File: config.mk
export PLATFORM = asap7
export DESIGN_NAME = reg_file_mp
export DESIGN_NICKNAME = d
export VERILOG_FILES = /design/src/rtl/riscv_pkg.sv /design/src/rtl/rf_scoreboard.sv /design/src/rtl/reg_file_mp.sv
export SDC_FILE = /design/constraint.sdc
export NUM_CORES = 1
export LEC_CHECK = 0
export BUFFER_PORTS_ARGS = -buffer_cell BUFx2_ASAP7_75t_R
export CORE_AREA = 1 1 43.9 39.8
export CORNER = TC
export CTS_BUF_LIST = BUFx2_ASAP7_75t_R
export DETAILED_ROUTE_END_ITERATION = 16
export DIE_AREA = 0 0 44.9 40.8
export PLACE_DENSITY = 0.72
export SYNTH_ARGS = -nofsm -noshare
export SYNTH_HDL_FRONTEND = slang
export SYNTH_HIERARCHICAL = 1
export SYNTH_MINIMUM_KEEP_SIZE = 0
export SYNTH_SLANG_ARGS = --single-unit
File: constraint.sdc
# times in ps, capacitances in fF
create_clock -name clk -period 320 [get_ports clk]
set_clock_uncertainty 20 [all_clocks]
set_input_delay 0 -clock clk [delete_from_list [all_inputs] [get_ports clk]]
set_output_delay 0 -clock clk [all_outputs]
set_load 3 [all_outputs]
File: src/rtl/riscv_pkg.sv
// Shared core definitions: default register file geometry and the
// register file sequencer state encoding.
package riscv_pkg;

    localparam int XLEN_DEFAULT  = 32;
    localparam int NREGS_DEFAULT = 32;
    localparam int AW_DEFAULT    = $clog2(NREGS_DEFAULT);

    typedef logic [AW_DEFAULT-1:0] reg_addr_t;

    typedef enum logic {
        RF_CLEAR = 1'b0,
        RF_RUN   = 1'b1
    } rf_state_e;

endpackage

File: src/rtl/rf_scoreboard.sv
// Pending-write bit per register: set by decode, cleared by writeback,
// with a new producer (set) taking priority over a retiring one (clear).
module rf_scoreboard
    import riscv_pkg::*;
#(
    parameter int NREGS = NREGS_DEFAULT,
    parameter int NRD   = 2,
    parameter int AW    = $clog2(NREGS)
) (
    input  logic              clk,
    input  logic              rst,
    input  logic              set_en,
    input  logic [AW-1:0]     set_addr,
    input  logic              clr_en,
    input  logic [AW-1:0]     clr_addr,
    input  logic [NRD*AW-1:0] look_addr,
    output logic [NRD-1:0]    look_pend
);

    logic [NREGS-1:0] sb;
    logic [NREGS-1:0] sb_next;

    always_comb begin
        sb_next = sb;
        if (clr_en) begin
            sb_next[clr_addr] = 1'b0;
        end
        if (set_en) begin
            sb_next[set_addr] = 1'b1;
        end
    end

    always_ff @(posedge clk) begin
        if (rst) begin
            sb <= '0;
        end else begin
            sb <= sb_next;
        end
    end

    always_comb begin
        look_pend = '0;
        for (int i = 0; i < NRD; i++) begin
            look_pend[i] = sb[look_addr[i*AW +: AW]];
        end
    end

endmodule

File: src/rtl/reg_file_mp.sv
// Multi-read-port register file with write bypass, a reset-time clearing
// sequencer and a per-register pending-write scoreboard.
module reg_file_mp
    import riscv_pkg::*;
#(
    parameter int XLEN     = XLEN_DEFAULT,
    parameter int NREGS    = NREGS_DEFAULT,
    parameter int NRD      = 2,
    parameter int ZERO_REG = 1,
    parameter int BYPASS   = 1,
    localparam int AW      = $clog2(NREGS)
) (
    input  logic                clk,
    input  logic                rst,
    output logic                init_busy,
    input  logic [NRD*AW-1:0]   rs_addr,
    output logic [NRD*XLEN-1:0] rs_data,
    output logic [NRD-1:0]      rs_pending,
    input  logic                RegWrite,
    input  logic [AW-1:0]       rd_addr,
    input  logic [XLEN-1:0]     rd_data,
    input  logic                sb_set,
    input  logic [AW-1:0]       sb_addr
);

    localparam logic [AW:0] LAST_IDX = (AW+1)'(NREGS - 1);

    rf_state_e        state;
    rf_state_e        state_next;
    logic [AW:0]      cnt;
    logic [AW:0]      cnt_next;
    logic             clr_we;
    logic             run;
    logic             wr_run;
    logic             wr_keep;
    logic             set_keep;
    logic [NRD-1:0]   sb_pend;
    logic [XLEN-1:0]  regs [NREGS];

    always_comb begin
        state_next = state;
        cnt_next   = cnt;
        clr_we     = 1'b0;
        case (state)
            RF_CLEAR: begin
                clr_we   = 1'b1;
                cnt_next = cnt + (AW+1)'(1);
                if (cnt == LAST_IDX) begin
                    state_next = RF_RUN;
                end
            end
            RF_RUN: begin
                state_next = RF_RUN;
            end
            default: begin
                state_next = RF_CLEAR;
            end
        endcase
    end

    always_ff @(posedge clk) begin
        if (rst) begin
            state <= RF_CLEAR;
            cnt   <= '0;
        end else begin
            state <= state_next;
            cnt   <= cnt_next;
        end
    end

    assign run       = (state == RF_RUN);
    assign init_busy = ~run;
    assign wr_run    = RegWrite && run;
    assign wr_keep   = wr_run && !((ZERO_REG != 0) && (rd_addr == '0));
    assign set_keep  = sb_set && run && !((ZERO_REG != 0) && (sb_addr == '0));

    // Storage has no reset; the sequencer zeroes it one entry per cycle.
    always_ff @(posedge clk) begin
        if (clr_we) begin
            regs[cnt[AW-1:0]] <= '0;
        end else if (wr_keep) begin
            regs[rd_addr] <= rd_data;
        end
    end

    rf_scoreboard #(
        .NREGS (NREGS),
        .NRD   (NRD),
        .AW    (AW)
    ) u_sb (
        .clk       (clk),
        .rst       (rst),
        .set_en    (set_keep),
        .set_addr  (sb_addr),
        .clr_en    (wr_keep),
        .clr_addr  (rd_addr),
        .look_addr (rs_addr),
        .look_pend (sb_pend)
    );

    for (genvar i = 0; i < NRD; i++) begin : g_port
        logic [AW-1:0] addr;
        logic          is_zero;
        logic          hit;

        assign addr    = rs_addr[i*AW +: AW];
        assign is_zero = (ZERO_REG != 0) && (addr == '0);
        assign hit     = (BYPASS != 0) && wr_run && (rd_addr == addr);

        assign rs_data[i*XLEN +: XLEN] = (!run || is_zero) ? '0 :
                                         hit               ? rd_data :
                                                             regs[addr];
        // A producer writing back this cycle is no longer outstanding.
        assign rs_pending[i] = run && !is_zero && !hit && sb_pend[i];
    end

endmodule
# Word-level counts from Yosys, hierarchy flattened
# Memories as Yosys holds them, arrays and structs flattened.
# Index checks and enable logic that the tools add are counted.
dict set report op_classes {
  order_cmp 6
  div 0
  mul 0
  eq_ne 3
  n_shift 0
  n_bitwise 4
  n_reduce_logical 28
  mux 23
  addsub 1
}
# op count
set op_table {}
lappend op_table {{$mux W32} 7}
lappend op_table {{$and A32 B32 Y32} 1}
lappend op_table {{$not A32 Y32} 1}
lappend op_table {{$or A32 B32 Y32} 1}
lappend op_table {{$reduce_or A32 Y1} 1}
lappend op_table {{$lt A5 B6 Y1 const B} 4}
lappend op_table {{$logic_not A5 Y1} 4}
lappend op_table {{$logic_and A1 B1 Y1} 14}
lappend op_table {{$bmux W1 S5} 2}
lappend op_table {{$demux W1 S5} 2}
lappend op_table {{$eq A5 B5 Y1} 2}
lappend op_table {{$ge A5 B1 Y1 const B} 2}
lappend op_table {{$mux W1} 10}
lappend op_table {{$logic_not A1 Y1} 7}
lappend op_table {{$add A6 B1 Y6 const B} 1}
lappend op_table {{$eq A6 B5 Y1 const B} 1}
lappend op_table {{$mux W5} 1}
lappend op_table {{$logic_or A1 B1 Y1} 2}
lappend op_table {{$pmux W1 S2} 1}
lappend op_table {{$not A1 Y1} 1}
dict set report totals {
  latchBits 0
  mem_bits_rw 1024
  elab_cells 69
  rom_bits 0
  out_inout_bits 67
  reg_bits 39
  in_bits 56
  n_memories 1
}
# name words word_bits read_ports rd_ports_with_merged_regs wr line
set mem_list {}
lappend mem_list {regs 32 32 2 0 1 reg_file_mp.sv:38} ;# logic [XLEN-1:0] regs [NREGS];

# Longest topological paths before layout
# Gate-level depths: netlist of the first run.
dict set report depth {
  word_depth 9
  depth_mapped 11
  ltp_nobuf 7
}

# Cells and area by module
# Netlist of the first run, hierarchy kept.
# module instances cells_per_inst area_per_inst_um2 seq_area_each_um2
set modules_own_cells {}
lappend modules_own_cells {reg_file_mp 1 7181 871.607 300.640}
lappend modules_own_cells {rf_scoreboard 1 287 32.032 9.331}

# Worst setup path before layout of the first run
# No wires, ideal clock.
dict set report synth_path {
  path_type {reg-to-reg}
  from {reg state, in the netlist run}
  to {mem regs[10][10] in the netlist's numbering}
  synth_period_minus_slack_ps 383.1
  t_required_ps 280.0
  path_stages_with_launch 9
  t_arrival_ps 343.0
  path_slack_ps -63.1
  cell_sequence {DFFHQNx1 -> INVx1 -> BUFx2 -> AND5x1 -> AO21x1 -> AND3x1 -> BUFx6f -> BUFx2 -> AO21x1}
}
dict set report synth_via {
  elab_chain_len 7
  elab_cells_between_ends 10
  classes_between {7 x mux; 3 x reduce/logical}
}
# item line
set synth_lines {}
lappend synth_lines {{from (decl)} reg_file_mp.sv:28} ;# rf_state_e state;
lappend synth_lines {{from (signal assigned)} reg_file_mp.sv:66} ;# state <= state_next;
lappend synth_lines {{$logic_and A1 B1 Y1} reg_file_mp.sv:73} ;# assign wr_run = RegWrite && run;
lappend synth_lines {{$logic_and A1 B1 Y1} reg_file_mp.sv:74} ;# assign wr_keep = wr_run && !((ZERO_REG != 0) && (rd_addr == '0));
lappend synth_lines {{$mux W1} reg_file_mp.sv:81} ;# end else if (wr_keep) begin
lappend synth_lines {{$mux W1} reg_file_mp.sv:79} ;# if (clr_we) begin
lappend synth_lines {{$mux W1 (not written as such)} reg_file_mp.sv:82} ;# regs[rd_addr] <= rd_data;
lappend synth_lines {{$reduce_or A32 Y1 (no source line)} n/a}
lappend synth_lines {{$mux W32 (no source line), or another cell as far along} n/a}
lappend synth_lines {{to (decl)} reg_file_mp.sv:38}
# Parallel ways exist; a longest one is shown, timed or not.

# Worst setup path in the final report of the first run
dict set report layout_path {
  from {reg state, in the netlist run}
  to {out rs_data[41]}
}
dict set report layout_via {
  elab_chain_len 4
  elab_cells_between_ends 6
  classes_between {2 x mux; 4 x reduce/logical}
}
# item line
set layout_lines {}
lappend layout_lines {{$logic_and A1 B1 Y1} reg_file_mp.sv:73}
lappend layout_lines {{$logic_and A1 B1 Y1} reg_file_mp.sv:108} ;# assign hit = (BYPASS != 0) && wr_run && (rd_addr == addr);
lappend layout_lines {{$mux W32} reg_file_mp.sv:111} ;# hit ? rd_data :
lappend layout_lines {{$mux W32 (*)} reg_file_mp.sv:110} ;# assign rs_data[i*XLEN +: XLEN] = (!run || is_zero) ? '0 :
lappend layout_lines {{to (decl)} reg_file_mp.sv:17} ;# output logic [NRD*XLEN-1:0] rs_data,
# Mark *: on every way between the ends. The rest lies on a longest branch, timed or not.

==> impl_metrics.ini, run 1 <==
[routing]
dr_total_vias = 78897
drc_errors = 0
drt_iter0_markers = 2217
first_pass_iters = 6
finalWirelength_um = 30700
viasPerCell = 9.01
wl_per_cell_um = 3.50
drt.antenna.violating_nets = 0

[yosys]
synth_seq_cells = 1063
synth_nets = 7524
synth_warnings = 33
syn_area_per_cell_um2 = 0.121
netlist_area_um2 = 904
ys_types = 37
netlist_instances = 7468
ys_seq_area_frac = 0.343

[power]
powerDensity_mw_per_mm2 = 8770
leakagePower_nw = 1130
vdd_drop_max_mv = 5.71

[placement]
portBuffers = 122
dp_slack_ps = -36.0
dp.cells = 7911
hpwl_um = 19100
gp_congestion = 0.625

[layout]
antenna_cells = 0
drive_gt1_frac = 0.409
layoutNonFillerInstCount = 8761
final_core_util = 0.635
syn2layout_area_growth_pct = 16.2
final_common_cell = AO21x1
final_nets = 8330
final_cell_mix = AO21x1 (1,380), DFFHQNx1 (1,062), BUFx2 (717)

[critical_path]
crit_required_ps = 300
critical_path.top_delay_family = compound AO/OA/AOI/OAI gates
path_class = reg -> out
slowest_delay_ps = 67
critPathLaunchType = register
critPathCaptureType = primary output
slowest_stage = DFFHQNx2
crit_fanout = 8
path_cells = INVx4 -> OA211x2 -> AND4x1 -> AO21x2 -> BUFx6f -> OA22x2 -> OA211x2 -> BUFx6f
cp_data_arrival_time_ps = 482
critPathBufInv = 3

[floorplanning]
io_pins = 123
die_w_um = 44.9
die_area_mm2 = 0.00183
row_count = 143
initial_core_util = 0.547
coreArea_mm2 = 0.00165
die_h_um = 40.8

[clocking]
cts_sinks = 1063
clock_path_buffers = 3
clk_latency_ps = 158
cts_root_buffer = BUFx2
htree_levels = 4
cts_tree = built
numCtsBuffers = 183
clkTransAtPathRegs_ps = 28

[grt]
grt.total_usage = 0.181
grt_overflow = 0
grt_pass1_vias = 65252
grt_pass1_wl_um = 40400
grt_max_degree = 45

[sta]
slew_headroom = 0.522
holdWs_ps = 18.9
finalHoldViolations = 0
grt_setup_unrepaired = yes
tightest_slew_ps = 153
drv_slew = 0
totalNegativeSetupSlack_ps = -71102
max_freq_mhz = 1990
finalWorstSetupSlack_ps = -182
setup_viol = 1123
fin_crit_sh = 1.57
finalCriticalPeriod_ps = 502

[run_status]
status = complete, but fails checks
violations = negative setup slack

[hold_path]
hp-class = in -> reg

[flow_run]
max_cap_viol_count = 0
-- worst min-delay path: cells and delay by family --
family | cells | cell delay, ps
buffers and inverters | 10 | 176
AO/OA/AOI/OAI | 1 | 22
AND/OR/NAND/NOR | 1 | 21
-- logic make-up (layout without fill, tap and decap cells) --
kind of cell / after synthesis / in the layout / share of synthesized area
DFF: 1063 / 1063 / 0.343
buffers and inverters: 1204 / 2131 / 0.0948
AOI/OAI and AO/OA: 2652 / 2653 / 0.313
xor gates and xnor gates: 8 / 8 / 0.00142
and+or+nand+nor: 2541 / 2548 / 0.248
-- synth_stat cells --
cell	n	area, um^2
AND2x2	582	50.9
AND2x4	6	0.875
AND3x1	72	6.30
AND4x1	7	0.714
AND5x1	4	0.467
AO21x1	1387	121
AO21x2	76	7.76
AO221x1	2	0.292
AO32x1	128	14.9
AO33x2	8	1.17
AOI21x1	1	0.117
AOI221x1	126	25.7
AOI22x1	131	19.1
BUFx12f	27	7.09
BUFx2	592	43.2
BUFx3	70	6.12
BUFx4f	22	2.57
BUFx6f	50	7.29
DFFHQNx1	1063	310
INVx1	442	19.3
INVx3	1	0.0729
NAND2x1	631	55.2
NAND2x2	2	0.292
NAND3x2	3	0.875
NOR2x1	937	82.0
OA211x2	607	70.8
OA21x2	121	12.3
OA222x2	1	0.175
OA22x2	62	9.04
OAI21x1	2	0.233
OR2x2	2	0.175
OR3x1	289	25.3
OR4x1	2	0.204
OR5x1	3	0.350
OR5x2	1	0.131
XNOR2x2	5	0.802
XOR2x2	3	0.481
-- sequential cells by signal, summed over array words and instances, names as in the netlist --
signal   cells
u_sb/sb     32
cnt          6
run          1
regs      1024
-- per-layer routing --
metal | global-route usage | share of wire | up-vias | routed length [um]
M1 | - | - | 27345 | -
M2 | 0.420 | 0.30 | 42392 | 9300
M3 | 0.360 | 0.46 | 8130 | 14200
M4 | 0.0680 | 0.20 | 972 | 6020
M5 | 0.0337 | 0.033 | 56 | 1010
M6 | 0.00216 | 0.0035 | 2 | 107
M7 | 0.000332 | 0.00016 | - | 5
-- final cells by class --
| class | instances | area [um^2] |
|---|---|---|
| Timing Repair Buffer | 1374 | 161 |
| Multi-Input combinational cell | 5209 | 526 |
| Clock inverter | 31 | 1.91 |
| Sequential cell | 1063 | 310 |
| Tap cell | 358 | 10.4 |
| Inverter | 443 | 19.7 |
| Fill cell | 8073 | 603 |
| Clock buffer | 283 | 20.6 |
-- report_power, final --
| group | internal [W] | switching [W] | total, W |
|---|---|---|---|
| combinational | 0.00113 | 0.000931 | 0.00206 |
| sequential | 0.00442 | 0.000325 | 0.00475 |
| clock | 0.000893 | 0.00152 | 0.00241 |
| total | 0.00644 | 0.00277 | 0.00921 |
-- stage by stage --
stage	cell area, um^2	power, W
detailed placement	956	0.00678
CTS	1020	0.00907
global placement	956	0.00676
finish	1050	0.00921
global route	1050	0.00940
floorplan	924	0.00641
-- what timing repair did --
action,4_1_cts,5_1_grt
endpoints found under the hold margin,1063,149
resized for setup,178,365
hold buffers,369,22
setup buffers,13,77
endpoints found under the setup margin,1057,1123
gates cloned,6,58
pin swaps,78,97
-- final timing paths --
kind | startpoint | to | slack, ps | depth (start not counted)
worst min register to register | regs[0][18] | regs[0][18] | 35 | 1
worst max register to register | run | regs[20][27] | -81 | 14
worst max-delay path | run | rs_data[41] | -182 | 8
worst min-delay path | rd_data[14] | regs[31][14] | 19 | 12
Note: power is estimated with default switching activity, not from simulation.
==> run 2: changes to the inputs <==
- GPL_TIMING_DRIVEN: default -> 0
==> run 2 against run 1 <==
The run still ends with negative setup slack unresolved. Final area is 2.3% lower. Hold slack worse by 4.4 ps. Die area stayed put. Largest power group unchanged. Sequential cell count stayed put. First-iteration DRC count is 19% higher. Fmax is 3.7% lower. Routed wire length is 27% higher. Global-route usage is 6.0 points higher.
==> impl_metrics.ini, run 2 (same netlist as run 1, synthesis figures left out) <==
[floorplanning]
coreArea_mm2 = 0.00165
die_w_um = 44.9
row_count = 143
die_area_mm2 = 0.00183
initial_core_util = 0.547
io_pins = 123
die_h_um = 40.8

[placement]
dp.cells = 7947
gp_congestion = 0.719
placed_area_um2 = 943
portBuffers = 121
hpwl_um = 27800

[layout]
antenna_cells = 0
largest_register_ffs = 1024
fin_area_mm2 = 0.00103
reg.largest.list = regs: 1024 flops, u_sb/sb: 32 flops, cnt: 6 flops
final_nets = 8353
final_common_cell = AO21x1
fill_cells = 8691
drive_gt1_frac = 0.405
layoutNonFillerInstCount = 8785
regMostFlops = regs
syn2layout_area_growth_pct = 13.6
final_cell_mix = AO21x1 (1,380), BUFx2 (1,258), DFFHQNx1 (1,062)

[routing]
viasPerCell = 9.80
finalWirelength_um = 39000
drc_errors = 0
wl_m4_um = 8420
first_pass_iters = 6
wl_m2_um = 10800
drt_iter0_markers = 2646
m3WireLength_um = 16600
drt.antenna.violating_nets = 0
dr_total_vias = 86110
wl_per_cell_um = 4.44

[sta]
drv_slew = 0
finalCriticalPeriod_ps = 522
tightest_slew_ps = 152
max_freq_mhz = 1920
grt_setup_unrepaired = yes
setup_viol = 1124
finalHoldViolations = 0
fin_crit_sh = 1.63
slew_headroom = 0.526
finalWorstSetupSlack_ps = -202

[critical_path]
slowest_delay_ps = 74
r2r_start = run
reg2regPathDepth = 12
crit_fanout = 7
crit_required_ps = 300
critPathCaptureType = primary output
crit_end = rs_data[34]
critPathLaunchType = register
path_class = reg -> out
slowest_stage = DFFHQNx2
cp_data_arrival_time_ps = 502
regToRegSetupSlack_ps = -95
startpoint = run
r2r-end = u_sb/sb[28]
path_cells = INVx3 -> OA211x2 -> AND4x2 -> AO21x2 -> BUFx6f -> OA22x2 -> OA211x2 -> BUFx6f

[clocking]
clkTransAtPathRegs_ps = 30
cts_tree = built
htree_levels = 4
cts_sinks = 1063
numCtsBuffers = 188
clock_path_buffers = 3
cts_root_buffer = BUFx2
clk_latency_ps = 167

[grt]
grt_max_degree = 17
grt_overflow = 0
grt_pass1_vias = 68785
grt_pass1_wl_um = 50500
grt.total_usage = 0.241

[run_status]
status = complete, but fails checks
violations = negative setup slack

[power]
pwr-share-seq = 0.509
leakagePower_nw = 1070
swShare = 0.315
powerDensity_mw_per_mm2 = 9090
power_frac_comb = 0.227
internal-power_w = 0.00639
power.switching_w = 0.00294
p_clk_frac = 0.264
vdd_drop_max_mv = 4.29

[hold_path]
hp-class = in -> reg

[flow_run]
max_cap_viol_count = 0
==> run 2: final cells by class <==
| type | instances | area [um^2] | share of cell area |
|---|---|---|---|
| clock inverter | 28 | 1.68 | 0.00163 |
| sequential | 1063 | 310 | 0.302 |
| inverter | 443 | 19.4 | 0.0189 |
| clock buffer | 292 | 21.3 | 0.0207 |
| buffer | 755 | 81.6 | 0.0795 |
| tap | 358 | 10.4 | 0.0102 |
| multi-input combinational | 5204 | 521 | 0.508 |
| timing repair buffer | 642 | 60.8 | 0.0592 |
==> run 2: worst max-delay path, delay by kind of cell (launching register included) <==
kind / cells / cell delay [ps]
compound gates: 4 / 135
simple gates: 1 / 39
buf+inv: 3 / 73
flops: 1 / 74
==> run 2: timing repair <==
item,CTS,global route
hold endpoints to repair,1063,39
endpoints found under the setup margin,1122,1121
pin swaps,69,28
hold buffers,372,17
cloned,31,11
resized for setup,254,188
setup buffers,44,50
==> run 2: power groups by stage <==
stage | Sequential [W] | Combinational, W | Clock (W)
global placement | 0.00491 | 0.00189 | 0
finish | 0.00475 | 0.00212 | 0.00246
detailed placement | 0.00491 | 0.00191 | 0
floorplan | 0.00487 | 0.00154 | 0
CTS | 0.00475 | 0.00202 | 0.00239
global route | 0.00477 | 0.00213 | 0.00254
==> run 2: stage by stage <==
| step | hold WS, ps | util | total power [W] | TNS (ps) | worst slack (ps) |
|---|---|---|---|---|---|
| after floorplan | -27.2 | - | 0.00641 | -7644 | -12.1 |
| after global placement | -7.53 | 0.571 | 0.00680 | -88553 | -162 |
| after detailed placement | -7.47 | 0.571 | 0.00682 | -91115 | -161 |
| after CTS | 0.392 | 0.612 | 0.00915 | -48885 | -190 |
| after global routing | 1.42 | 0.621 | 0.00943 | -86048 | -215 |
| final | 14.5 | 0.621 | 0.00933 | -85968 | -202 |
==> run 2: how the worst min path moves through the flow <==
| stage | start | end | slack (ps) | cells after the start |
|---|---|---|---|---|
| after floorplan | rst | run | -27 | 1 |
| after global placement | rst | run | -8 | 2 |
| after detailed placement | rst | run | -7 | 2 |
| after CTS | rd_data[14] | regs[24][14] | 0.4 | 11 |
| after global routing | rd_addr[4] | u_sb/sb[18] | 1 | 12 |
| final | rst | run | 14 | 14 |
==> run 2: metal layers <==
layer,up-vias,part of all wire,global-route usage
M7,-,0.0013,0.00274
M1,27383,-,-
M4,2063,0.22,0.147
M6,10,0.0088,0.00239
M2,45267,0.28,0.504
M5,256,0.071,0.103
M3,11131,0.43,0.439
